**src/rtl/decode_stage.sv**
```systemverilog
// decode_stage: registered RV32-style instruction decode between fetch and execute.
//   Decodes the base formats into an ID/EX register guarded by a valid/ready handshake.
//   It inserts bubbles on load-use hazards, honours a flush, flags unsupported opcodes
//   and keeps a saturating count of stall cycles.
// Ports:
//   clk, rst              clock (rising edge), asynchronous active-high reset
//   in_valid/in_ready     fetch-side handshake; ir and pc_in are the instruction and its PC
//   flush                 kills the held and the incoming instruction
//   ex_load/ex_rd         execute stage holds a load that writes ex_rd
//   out_valid/out_ready   execute-side handshake
//   op, y_sel, write,     decoded fields: {opcode, funct7, funct3}, operand-2 select,
//   addr_a/b/d, immed     register write enable, rs1/rs2/rd and the sign-extended immediate
//   pc_out, illegal       latched PC and the unsupported-opcode flag
//   stall_cnt             saturating load-use stall counter
module decode_stage #(
  parameter int XLEN       = 32,
  parameter int REG_ADDR_W = 5,
  parameter int PC_W       = 32,
  parameter int CNT_W      = 16
) (
  input  logic                  clk,
  input  logic                  rst,
  input  logic                  in_valid,
  output logic                  in_ready,
  input  logic [31:0]           ir,
  input  logic [PC_W-1:0]       pc_in,
  input  logic                  flush,
  input  logic                  ex_load,
  input  logic [REG_ADDR_W-1:0] ex_rd,
  output logic                  out_valid,
  input  logic                  out_ready,
  output logic [16:0]           op,
  output logic                  y_sel,
  output logic                  write,
  output logic [REG_ADDR_W-1:0] addr_a,
  output logic [REG_ADDR_W-1:0] addr_b,
  output logic [REG_ADDR_W-1:0] addr_d,
  output logic [XLEN-1:0]       immed,
  output logic [PC_W-1:0]       pc_out,
  output logic                  illegal,
  output logic [CNT_W-1:0]      stall_cnt
);

  localparam logic [6:0] OPC_R      = 7'b0110011;
  localparam logic [6:0] OPC_I_ALU  = 7'b0010011;
  localparam logic [6:0] OPC_LOAD   = 7'b0000011;
  localparam logic [6:0] OPC_STORE  = 7'b0100011;
  localparam logic [6:0] OPC_BRANCH = 7'b1100011;
  localparam logic [6:0] OPC_JAL    = 7'b1101111;
  localparam logic [6:0] OPC_JALR   = 7'b1100111;
  localparam logic [6:0] OPC_LUI    = 7'b0110111;
  localparam logic [6:0] OPC_AUIPC  = 7'b0010111;

  // Raw instruction fields.
  logic [6:0]            opcode;
  logic [2:0]            funct3;
  logic [6:0]            funct7;
  logic [REG_ADDR_W-1:0] rs1, rs2, rd;

  assign opcode = ir[6:0];
  assign funct3 = ir[14:12];
  assign funct7 = ir[31:25];
  assign rd     = ir[7 +: REG_ADDR_W];
  assign rs1    = ir[15 +: REG_ADDR_W];
  assign rs2    = ir[20 +: REG_ADDR_W];

  // Combinational decode of the incoming word.
  logic        dec_illegal;
  logic        dec_y_sel;
  logic        dec_wr;
  logic        uses_rs1;
  logic        uses_rs2;
  logic [31:0] dec_imm32;
  logic [6:0]  dec_f7;
  logic [2:0]  dec_f3;

  always_comb begin
    dec_illegal = 1'b0;
    dec_y_sel   = 1'b0;
    dec_wr      = 1'b0;
    uses_rs1    = 1'b0;
    uses_rs2    = 1'b0;
    dec_imm32   = 32'd0;
    dec_f7      = 7'd0;
    dec_f3      = funct3;
    case (opcode)
      OPC_R: begin
        dec_y_sel = 1'b1;
        dec_wr    = 1'b1;
        uses_rs1  = 1'b1;
        uses_rs2  = 1'b1;
        dec_f7    = funct7;
      end
      OPC_I_ALU: begin
        dec_wr    = 1'b1;
        uses_rs1  = 1'b1;
        dec_imm32 = {{20{ir[31]}}, ir[31:20]};
        // Shift-immediates carry their arithmetic/logical selector in funct7.
        if (funct3 == 3'b001 || funct3 == 3'b101) dec_f7 = funct7;
      end
      OPC_LOAD, OPC_JALR: begin
        dec_wr    = 1'b1;
        uses_rs1  = 1'b1;
        dec_imm32 = {{20{ir[31]}}, ir[31:20]};
      end
      OPC_STORE: begin
        uses_rs1  = 1'b1;
        uses_rs2  = 1'b1;
        dec_imm32 = {{20{ir[31]}}, ir[31:25], ir[11:7]};
      end
      OPC_BRANCH: begin
        dec_y_sel = 1'b1;
        uses_rs1  = 1'b1;
        uses_rs2  = 1'b1;
        dec_imm32 = {{19{ir[31]}}, ir[31], ir[7], ir[30:25], ir[11:8], 1'b0};
      end
      OPC_JAL: begin
        dec_wr    = 1'b1;
        dec_f3    = 3'd0;  // bits 14:12 are immediate here, not a funct3
        dec_imm32 = {{11{ir[31]}}, ir[31], ir[19:12], ir[20], ir[30:21], 1'b0};
      end
      OPC_LUI, OPC_AUIPC: begin
        dec_wr    = 1'b1;
        dec_f3    = 3'd0;
        dec_imm32 = {ir[31:12], 12'd0};
      end
      default: begin
        // Unsupported opcode still flows downstream, reduced to a harmless form.
        dec_illegal = 1'b1;
        dec_y_sel   = 1'b1;
        dec_f3      = 3'd0;
      end
    endcase
  end

  logic            dec_write;
  logic [XLEN-1:0] dec_immed;

  assign dec_write = dec_wr & (rd != '0);
  assign dec_immed = XLEN'($signed(dec_imm32));

  // Handshake.
  logic out_valid_q;
  logic advance;
  logic hazard;

  assign advance  = !out_valid_q | out_ready;
  assign hazard   = in_valid & ex_load & (ex_rd != '0) &
                    ((uses_rs1 & (rs1 == ex_rd)) | (uses_rs2 & (rs2 == ex_rd)));
  assign in_ready = advance & !hazard & !flush;

  // ID/EX register.
  logic [16:0]           op_q;
  logic                  y_sel_q;
  logic                  write_q;
  logic [REG_ADDR_W-1:0] addr_a_q, addr_b_q, addr_d_q;
  logic [XLEN-1:0]       immed_q;
  logic [PC_W-1:0]       pc_q;
  logic                  illegal_q;

  always_ff @(posedge clk or posedge rst) begin
    if (rst) begin
      out_valid_q <= 1'b0;
      op_q        <= '0;
      y_sel_q     <= 1'b0;
      write_q     <= 1'b0;
      addr_a_q    <= '0;
      addr_b_q    <= '0;
      addr_d_q    <= '0;
      immed_q     <= '0;
      pc_q        <= '0;
      illegal_q   <= 1'b0;
    end else if (flush) begin
      out_valid_q <= 1'b0;
    end else if (advance && in_valid && in_ready) begin
      out_valid_q <= 1'b1;
      op_q        <= {opcode, dec_f7, dec_f3};
      y_sel_q     <= dec_y_sel;
      write_q     <= dec_write;
      addr_a_q    <= rs1;
      addr_b_q    <= rs2;
      addr_d_q    <= rd;
      immed_q     <= dec_immed;
      pc_q        <= pc_in;
      illegal_q   <= dec_illegal;
    end else if (advance) begin
      out_valid_q <= 1'b0;
    end
  end

  // Stall counter: a stall is a bubble actually inserted for a hazard.
  logic [CNT_W-1:0] stall_q, stall_d;

  always_comb begin
    stall_d = stall_q;
    if (advance && hazard && !flush && (stall_q != {CNT_W{1'b1}}))
      stall_d = stall_q + 1'b1;
  end

  always_ff @(posedge clk or posedge rst) begin
    if (rst) stall_q <= '0;
    else     stall_q <= stall_d;
  end

  assign out_valid = out_valid_q;
  assign op        = op_q;
  assign y_sel     = y_sel_q;
  assign write     = write_q;
  assign addr_a    = addr_a_q;
  assign addr_b    = addr_b_q;
  assign addr_d    = addr_d_q;
  assign immed     = immed_q;
  assign pc_out    = pc_q;
  assign illegal   = illegal_q;
  assign stall_cnt = stall_q;

endmodule

```
**config.mk**
```make
export PLATFORM = asap7
export DESIGN_NAME = decode_stage
export DESIGN_NICKNAME = d
export VERILOG_FILES = /design/src/rtl/decode_stage.sv
export SDC_FILE = /design/constraint.sdc
export NUM_CORES = 1
export LEC_CHECK = 0
export ABC_AREA = 1
export BUFFER_PORTS_ARGS = -buffer_cell BUFx2_ASAP7_75t_R
export CAP_MARGIN = 5
export CORE_MARGIN = 1.5
export CORE_UTILIZATION = 56
export CORNER = TC
export DETAILED_ROUTE_END_ITERATION = 16
export GPL_ROUTABILITY_DRIVEN = 0
export PLACE_DENSITY = 0.92
export SYNTH_ARGS = -nofsm -noshare
export SYNTH_HDL_FRONTEND = slang
export SYNTH_SLANG_ARGS = --single-unit
export TNS_END_PERCENT = 20
```
**constraint.sdc**
```tcl
# times in ps, capacitances in fF
create_clock -name clk -period 640 [get_ports clk]
set_input_delay 192 -clock clk [delete_from_list [all_inputs] [get_ports clk]]
set_output_delay 192 -clock clk [all_outputs]
set_load 5 [all_outputs]
```
==> results of run 1 <==
==> sequential cells by signal, indices dropped and copies added, names as in the netlist <==
| signal | cells |
|---|---|
| out_valid | 1 |
| pc_out | 32 |
| op | 17 |
| y_sel | 1 |
| addr_d | 5 |
| stall_cnt | 16 |
| immed | 32 |
| write | 1 |
| addr_b | 5 |
| addr_a | 5 |
| illegal | 1 |
==> area by class of cell <==
cell class	instances	area (µm²)
fill	930	54.33
multi-input combinational	438	52.52
sequential	116	43.97
timing repair buffer	197	14.77
inverter	158	6.998
tie	116	5.074
clock buffer	17	3.368
tap	100	2.916
clock inverter	15	1.954
==> worst paths after layout <==
check,endpoint,slack [ps],cells past startpoint
max,in_ready,41,9
min,pc_out[29]$_DFFE_PP0P_,56,1
max reg2reg,y_sel$_DFFE_PP0P_,255,7
min reg2reg,pc_out[29]$_DFFE_PP0P_,56,1
max in group asynchronous,pc_out[28]$_DFFE_PP0P_,350,3
min in group asynchronous,stall_cnt[1]$_DFFE_PP0P_,149,2
==> worst reg2reg max path: stages (launching register included) <==
cell         delay (ps)
DFFASRHQNx1          66
OA21x2               39
INVx1                22
AOI21x1              18
BUFx3                27
BUFx10               46
NAND3x1             136
OAI21x1              20
==> cell usage after synthesis <==
| library cell | instances |
|---|---|
| AND2x2 | 12 |
| AND3x1 | 6 |
| AND4x1 | 1 |
| AO21x1 | 2 |
| AO22x1 | 1 |
| AOI21x1 | 21 |
| BUFx2 | 16 |
| BUFx3 | 17 |
| BUFx4f | 1 |
| BUFx6f | 6 |
| DFFASRHQNx1 | 116 |
| INVx1 | 157 |
| INVx5 | 1 |
| NAND2x1 | 94 |
| NAND2x2 | 1 |
| NAND3x1 | 108 |
| NOR2x1 | 37 |
| NOR2x2 | 1 |
| NOR3x1 | 8 |
| OA21x2 | 5 |
| OAI21x1 | 110 |
| OAI22x1 | 4 |
| OR2x2 | 1 |
| OR3x1 | 4 |
| OR4x1 | 2 |
| OR5x1 | 1 |
| TIEHIx1 | 1 |
| XNOR2x2 | 5 |
| XOR2x2 | 14 |
==> cells in the final DEF, fill, tap and decap left out, drive strengths merged, types with 8 or more instances in the layout <==
cell and n:
NOR3 8, INV 171, DFFASRHQN 116, BUF 214
XOR2 14, TIEHI 116, AOI21 21, OAI21 110
AND2 12, NOR2 38, NAND3 108, NAND2 95
==> metal layers <==
layer  global-route usage [%]  wire length, µm  vias to the layer above
M6                          0                0                        0
M5                      3.664              119                        4
M4                      3.573              283                      124
M3                      19.64             1116                      530
M2                      22.13              803                     4087
M7                          0                0                        -
M1                          -                -                     2820
==> stage by stage <==
step | cell area (µm²) | power [W] | hold WS [ps] | util [%]
floorplan | 112.2 | 0.0002943 | 54.92 | -
detailed placement | 126.2 | 0.0003350 | 56.58 | 67.91
global route | 131.6 | 0.0005805 | 57.24 | 70.78
global placement | 126.2 | 0.0003332 | 56.12 | 67.91
finish | 131.6 | 0.0005630 | 55.74 | 70.78
CTS | 131.6 | 0.0005663 | 56.15 | 70.78
==> kinds of logic after synthesis <==
logic type,share of synthesized area [%]
flops,41.04
other cells,0.04082
buf+inv,9.906
simple gates,30.60
compound gates,15.57
xor+xnor,2.844
==> power breakdown <==
| part | internal, W | total [W] | switching, W |
|---|---|---|---|
| sequential | 0.000173 | 0.000188 | 0.0000146 |
| combinational | 0.0000442 | 0.000144 | 0.0000994 |
| clock | 0.000123 | 0.000232 | 0.000109 |
==> impl_metrics.tcl, run 1 <==
set metrics [dict create \
    status "finished with violations" \
    violations "max-slew violations" \
    cts.path.max_buffers 2 \
    crit_fanout 7 \
    period_minus_slack_ps 598.7 \
    finalMaxSlewViolations 48 \
    critical-path-top-delay-family "buffers and inverters" \
    required_ps 448 \
    cts-root-buf "BUFx4" \
    r2r-start "out_valid$_DFFE_PP0P_" \
    io_buffers 191 \
    power.density_mw_per_mm2 4279 \
    arrival_ps 407 \
    grt_usage_pct 10.00 \
    cp-start-kind "input port" \
    hpwl_um 1763 \
    hp-start "pc_out[29]$_DFFE_PP0P_" \
    final.setup.worst_slack_ps 41.32 \
    syn-cell-area_um2 107.1 \
    slew_headroom_pct -25.34 \
    cts_buffers 17 \
    num_vias 7565 \
    drtAntennaViolNets 0 \
    core_area_um2 185.9 \
    synth.avg_cell_area_um2 0.1423 \
    drive_gt1_share_pct 25.54 \
    period_share_pct 93.54 \
    antenna_cells 0 \
    ys_top_cells_by_area "DFFASRHQNx1 41%, NAND3x1 16%, OAI21x1 12%, NAND2x1 7.7%, INVx1 6.4%" \
    clock.fmax_mhz 1670 \
    routed_wl_um 2324 \
    cp_slowest_cell "BUFx2" \
    finalHoldViolations 0 \
    initial_core_util_pct 57.64 \
    rsz0062_at_grt "no" \
    post_cts_resized 0 \
    cts_tree "built" \
    startpoint "ir[4]" \
    syn_inst 753 \
    finalSetupViolCount 0 \
    drc 0 \
    firstDrtPassIters 4 \
    critical_path.max_stage_delay_ps 33 \
    critPathKind "in -> out" \
    skew_ps 4.939 \
    ir_worst_vdd_mv 1.712 \
    cap_violations 0 \
    path_buf_inv 4 \
    fin_setup_tns_ps 0 \
    min_path_type "reg -> reg" \
    seq_area_frac_synth_pct 41.04 \
    yosysUniqueCellTypes 29 \
    grt_pass1_vias 7091 \
    crit_chain "BUFx2 -> INVx1 -> NOR2x1 -> NAND2x1 -> AOI21x1 -> INVx1 -> AOI21x1 -> AOI21x1 -> BUFx2" \
    critPathCaptureType "output port" \
    max_slew.worst_pin.slew_ps 401.1 \
    yosys_register_bits 116 \
    routedWlPerCell_um 2.009 \
    die_w_um 16.83 \
    path_clk_slew_ps 15 \
    cts_hold_buf 0 \
    detailedPlace.worstSlack_ps 39.76 \
    nets 1119 \
    place_inst 1125 \
    via_per_inst 6.538 \
    syn2layout_area_growth_pct 22.79 \
    cts_setup_buffers 0 \
    io_pins 192 \
    instances_no_fill 1157 \
    grt_pass1_wl_um 3650 \
    grt-ovfl-total 0 \
    drt-initial-drc-count 155 \
    rows 50 \
    synth_top_area_cell "DFFASRHQNx1" \
    grt_max_degree 100 \
    clk_latency_ps 83 \
    leakage_nw 93.74 \
    htree_levels 4 \
    cp_common_cell "AOI21x1" \
    yosysTopAreaCellShare_pct 41.04 \
    dieHeight_um 16.83 \
    cts_num_sinks 116 \
    die-area_um2 283.3 \
    synth.yosys.warnings 1 \
]
Note: power is estimated with default switching activity, not from simulation.
==> inputs of run 2 (changes only) <==
--- a/config.mk
+++ b/config.mk
@@ -13,7 +13,7 @@
 export CORNER = TC
 export DETAILED_ROUTE_END_ITERATION = 16
 export GPL_ROUTABILITY_DRIVEN = 0
-export PLACE_DENSITY = 0.92
+export PLACE_DENSITY_LB_ADDON = 0.08
 export SYNTH_ARGS = -nofsm -noshare
 export SYNTH_HDL_FRONTEND = slang
 export SYNTH_SLANG_ARGS = --single-unit
==> run 2 against run 1 <==
  * The run now ends clean
  * Register-to-register slack improved by 48 ps
  * Routed wire length increased by 0.77%
  * Clock power increased by 3%
  * Largest power group unchanged
  * Cell area decreased by 0.16%
==> impl_metrics.tcl, run 2 (same netlist as run 1, synthesis figures left out) <==
set metrics [dict create \
    crit_fanout 7 \
    slew_headroom_pct 25.77 \
    p_total_w 0.0005686 \
    routed_wl_um 2342 \
    holdPathStages 1 \
    syn2layout_area_growth_pct 22.60 \
    io_pins 192 \
    grt-ovfl-total 0 \
    core_area_um2 185.9 \
    clk_latency_ps 83 \
    drc 0 \
    fin_setup_tns_ps 0 \
    critical_path.max_stage_delay_ps 42 \
    layout_common_cells "191 x BUFx2, 156 x INVx1, 116 x DFFASRHQNx1, 116 x TIEHIx1, 110 x OAI21x1" \
    cp_slowest_cell "AOI21x1" \
    grt_max_degree 74 \
    min_path_type "reg -> reg" \
    grt_pass1_wl_um 3715 \
    drt-initial-drc-count 149 \
    max_slew.worst_pin.slew_ps 237.5 \
    cts_hold_buf 0 \
    cp-start-kind "input port" \
    grt_pass1_vias 6952 \
    power.density_mw_per_mm2 4329 \
    crit_chain "BUFx2 -> AND2x2 -> NAND2x1 -> AOI21x1 -> NAND2x1 -> OAI21x1 -> AOI21x1 -> BUFx2" \
    cts_buffers 17 \
    nets 1121 \
    required_ps 448 \
    grt_usage_pct 10.20 \
    cts_setup_buffers 0 \
    via_per_inst 6.544 \
    num_vias 7584 \
    finalSetupViolCount 0 \
    skew_ps 5.485 \
    io_buffers 191 \
    htree_levels 4 \
    die_w_um 16.83 \
    critPathKind "in -> out" \
    post_cts_resized 0 \
    rsz0062_at_grt "no" \
    drive_gt1_share_pct 25.68 \
    die-area_um2 283.3 \
    antenna_cells 0 \
    period_minus_slack_ps 601.9 \
    wl_m4_um 241 \
    period_share_pct 94.05 \
    cts.path.max_buffers 2 \
    leakage_nw 93.99 \
    hpwl_um 1749 \
    status "finished, final reports clean" \
    cts-root-buf "BUFx4" \
    r2r_cells 7 \
    cts_tree "built" \
    finalHoldViolations 0 \
    cap_violations 0 \
    m3_length_um 1111 \
    finalMaxSlewViolations 0 \
    firstDrtPassIters 4 \
    routedWlPerCell_um 2.021 \
    arrival_ps 410 \
    initial_core_util_pct 57.64 \
    final_common_cell "BUFx2" \
    ir_worst_vdd_mv 2.055 \
    critPathCaptureType "output port" \
    clock.fmax_mhz 1661 \
    m2_length_um 853 \
    cts_num_sinks 116 \
    dieHeight_um 16.83 \
    drtAntennaViolNets 0 \
    rows 50 \
    path_clk_slew_ps 15 \
]
-- run 2: cell count changes in the layout (fill, tap and decap cells not counted), moves of 2 or more --
cell    before  now
INVx5        6    2
INVx4        1    4
INVx6        4    1
BUFx3        3    5
BUFx6f       1    3
BUFx8        0    2
-- run 2: final cells by class --
| class | instances | area [µm²] |
|---|---|---|
| fill | 1065 | 54.53 |
| clock inverter | 10 | 0.8602 |
| sequential | 116 | 43.97 |
| inverter | 158 | 6.998 |
| multi-input combinational | 438 | 52.52 |
| tie | 116 | 5.074 |
| timing repair buffer | 199 | 14.83 |
| clock buffer | 22 | 4.199 |
| tap | 100 | 2.916 |
-- run 2: critical path: cells and delay by family --
family | cells | cell delay [ps]
buffers and inverters | 2 | 52
AND/OR/NAND/NOR | 3 | 70
AO/OA/AOI/OAI | 3 | 92
-- run 2: worst paths after layout --
path	endpoint	from	slack (ps)
max	in_ready	ir[1]	38
max in group asynchronous	addr_d[0]$_DFFE_PP0P_	rst	342
max reg2reg	stall_cnt[8]$_DFFE_PP0P_	stall_cnt[0]$_DFFE_PP0P_	304
min	op[10]$_DFFE_PP0P_	op[10]$_DFFE_PP0P_	56
min reg2reg	op[10]$_DFFE_PP0P_	op[10]$_DFFE_PP0P_	56
min in group asynchronous	stall_cnt[1]$_DFFE_PP0P_	rst	149
-- run 2: metal layers --
layer | up-vias | track usage, % | part of all wire, %
M7 | - | 0 | 0
M6 | 0 | 0 | 0
M3 | 488 | 19.50 | 47
M2 | 4153 | 23.29 | 36
M5 | 0 | 3.621 | 5.8
M4 | 119 | 3.711 | 10
M1 | 2824 | - | -
-- run 2: stage by stage --
| step | worst slack (ps) | cell area (µm²) | utilization, % | hold slack [ps] | instances |
|---|---|---|---|---|---|
| after floorplan | 30.65 | 112.2 | - | 54.92 | 868 |
| after global placement | 41.24 | 126.3 | 67.95 | 56.13 | 1127 |
| after detailed placement | 38.22 | 126.3 | 67.95 | 56.63 | 1127 |
| after CTS | 37.83 | 131.4 | 70.67 | 56.28 | 1159 |
| after global routing | 28.35 | 131.4 | 70.67 | 57.28 | 1159 |
| final | 38.10 | 131.4 | 70.67 | 55.87 | 1159 |
-- run 2: report_power, final --
| group | internal [W] | switching, W | total [W] |
|---|---|---|---|
| Clock | 0.000141 | 0.0000969 | 0.000238 |
| Sequential | 0.000173 | 0.0000144 | 0.000188 |
| Combinational | 0.0000437 | 0.0000994 | 0.000143 |
| Total | 0.000358 | 0.000211 | 0.000569 |
==> inputs of run 3 (changes only) <==
--- a/config.mk
+++ b/config.mk
@@ -9,7 +9,7 @@
 export BUFFER_PORTS_ARGS = -buffer_cell BUFx2_ASAP7_75t_R
 export CAP_MARGIN = 5
 export CORE_MARGIN = 1.5
-export CORE_UTILIZATION = 56
+export CORE_UTILIZATION = 50
 export CORNER = TC
 export DETAILED_ROUTE_END_ITERATION = 16
 export GPL_ROUTABILITY_DRIVEN = 0
==> constraint.sdc (replaced) <==
# times in ps, capacitances in fF
create_clock -name clk -period 550 [get_ports clk]
set_input_delay 165 -clock clk [delete_from_list [all_inputs] [get_ports clk]]
set_output_delay 165 -clock clk [all_outputs]
set_load 5 [all_outputs]
==> run 3 against run 2 <==
  * Clock skew down 0.47 ps
  * Utilization is 7.2 points lower
  * Power grew 18%
  * Routed wire length grew 2.2%
  * Setup slack got worse by 23 ps
  * Sequential cell count stayed put
  * Critical path type unchanged
==> impl_metrics.tcl, run 3 (same netlist as run 1, synthesis figures left out) <==
set metrics [dict create \
    r2r_slack_ps 211 \
    path_clk_slew_ps 13 \
    layout_common_cells "191 x BUFx2, 156 x INVx1, 116 x DFFASRHQNx1, 116 x TIEHIx1, 110 x OAI21x1" \
    syn2layout_area_growth_pct 23.51 \
    cap_violations 0 \
    cts-root-buf "BUFx4" \
    num_vias 7492 \
    critPathKind "in -> out" \
    p_total_w 0.0006725 \
    die_w_um 17.64 \
    r2r_cells 8 \
    post_cts_resized 0 \
    intPower_w 0.0004342 \
    cts_num_sinks 116 \
    netSwitchingPower_w 0.0002382 \
    cts_setup_buffers 0 \
    grt-ovfl-total 0 \
    via_per_inst 6.420 \
    grt_max_degree 100 \
    period_minus_slack_ps 534.9 \
    cts.path.max_buffers 2 \
    worstReg2RegEnd "stall_cnt[2]$_DFFE_PP0P_" \
    required_ps 385 \
    multiInputGateArea_um2 52.52 \
    place_inst 1137 \
    die-area_um2 311.1 \
    drt-initial-drc-count 137 \
    firstDrtPassIters 4 \
    grt_pass1_vias 7049 \
    nets 1125 \
    initial_core_util_pct 51.36 \
    power.density_mw_per_mm2 5082 \
    hpwl_um 1806 \
    combPwrFrac_pct 25.0 \
    drtAntennaViolNets 0 \
    critPathCaptureType "output port" \
    grt_pass1_wl_um 3740 \
    ir_worst_vdd_mv 2.095 \
    holdPathStages 1 \
    rows 53 \
    drc 0 \
    cts_hold_buf 0 \
    rsz0062_at_grt "no" \
    final_common_cell "BUFx2" \
    stdcell_area_um2 132.3 \
    dieHeight_um 17.64 \
    clock.fmax_mhz 1870 \
    p_seq_share_pct 32.5 \
    cp-start-kind "input port" \
    slew_headroom_pct 31.82 \
    cts_tree "built" \
    finalMaxSlewViolations 0 \
    core_area_um2 208.6 \
    htree_levels 4 \
    routedWlPerCell_um 2.051 \
    endpoint "in_ready" \
    switching_share_pct 35.42 \
    drive_gt1_share_pct 25.82 \
    startpoint "ir[4]" \
    seqCellArea_um2 43.97 \
    cts_buffers 17 \
    status "finished, final reports clean" \
    instances_no_fill 1167 \
    routed_wl_um 2393 \
    io_pins 192 \
    antenna_cells 0 \
    min_path_type "reg -> reg" \
    skew_ps 5.015 \
    io_buffers 191 \
    finalSetupViolCount 0 \
    period_share_pct 97.25 \
    dpl-instance-area_um2 127.1 \
    finalHoldViolations 0 \
    grt_usage_pct 9.544 \
    leakage_nw 95.64 \
    fin_setup_tns_ps 0 \
    clkPwrFrac_pct 42.6 \
    max_slew.worst_pin.slew_ps 218.2 \
    arrival_ps 370 \
    r2r-start "stall_cnt[1]$_DFFE_PP0P_" \
    fillers 1254 \
    clk_latency_ps 82 \
    crit_fanout 4 \
]
## run 3: cell count changes in the layout (fill, tap and decap cells not counted)
cell and change:
BUFx10 +4, BUFx3 +1, BUFx6f +1, BUFx8 +1
INVx3 -3, INVx4 -1, INVx6 -1
## run 3: stage by stage
step | utilization [%] | hold WS, ps | setup slack, ps
floorplan | - | 54.90 | 3.469
global placement | 60.93 | 56.30 | 19.36
detailed placement | 60.93 | 56.65 | 14.99
CTS | 63.43 | 56.32 | 13.97
global route | 63.43 | 56.36 | 3.332
finish | 63.43 | 56.03 | 15.11
## run 3: routing by layer
metal | wire, µm | share of wire [%] | global-route usage, % | vias up
M1 | - | - | - | 2830
M2 | 880 | 37 | 21.01 | 4126
M3 | 1169 | 49 | 18.82 | 407
M4 | 199 | 8.3 | 3.299 | 129
M5 | 144 | 6.0 | 3.718 | 0
M6 | 0 | 0 | 0 | 0
M7 | 0 | 0 | 0 | -
## run 3: area by class of cell
type,instances,area share [%]
Clock buffer,25,3.614
Tie cell,116,3.834
Timing Repair Buffer,203,11.69
Inverter,158,5.288
Multi-Input combinational cell,438,39.68
Sequential cell,116,33.23
Tap cell,106,2.336
Clock inverter,5,0.3305
## run 3: worst min-delay path by stage
stage	start	endpoint	slack, ps
2_1_floorplan	illegal$_DFFE_PP0P_	illegal$_DFFE_PP0P_	55
3_3_place_gp	pc_out[26]$_DFFE_PP0P_	pc_out[26]$_DFFE_PP0P_	56
3_5_place_dp	op[1]$_DFFE_PP0P_	op[1]$_DFFE_PP0P_	57
4_1_cts	op[1]$_DFFE_PP0P_	op[1]$_DFFE_PP0P_	56
5_1_grt	pc_out[0]$_DFFE_PP0P_	pc_out[0]$_DFFE_PP0P_	56
6_report	op[1]$_DFFE_PP0P_	op[1]$_DFFE_PP0P_	56
## run 3: critical path: stages
cell and delay [ps]:
BUFx2 19, INVx1 21, NOR2x1 22, NAND2x1 19
AOI21x1 22, INVx1 19, AOI21x1 22, AOI21x1 23
BUFx2 34
## run 3: power by group through the flow
stage / Combinational, W / Clock (W) / Sequential, W
final: 0.000168 / 0.000286 / 0.000218
after global routing: 0.000176 / 0.000298 / 0.000220
after CTS: 0.000170 / 0.000290 / 0.000219
after detailed placement: 0.000170 / 0 / 0.000222
after global placement: 0.000169 / 0 / 0.000222
after floorplan: 0.000122 / 0 / 0.000220
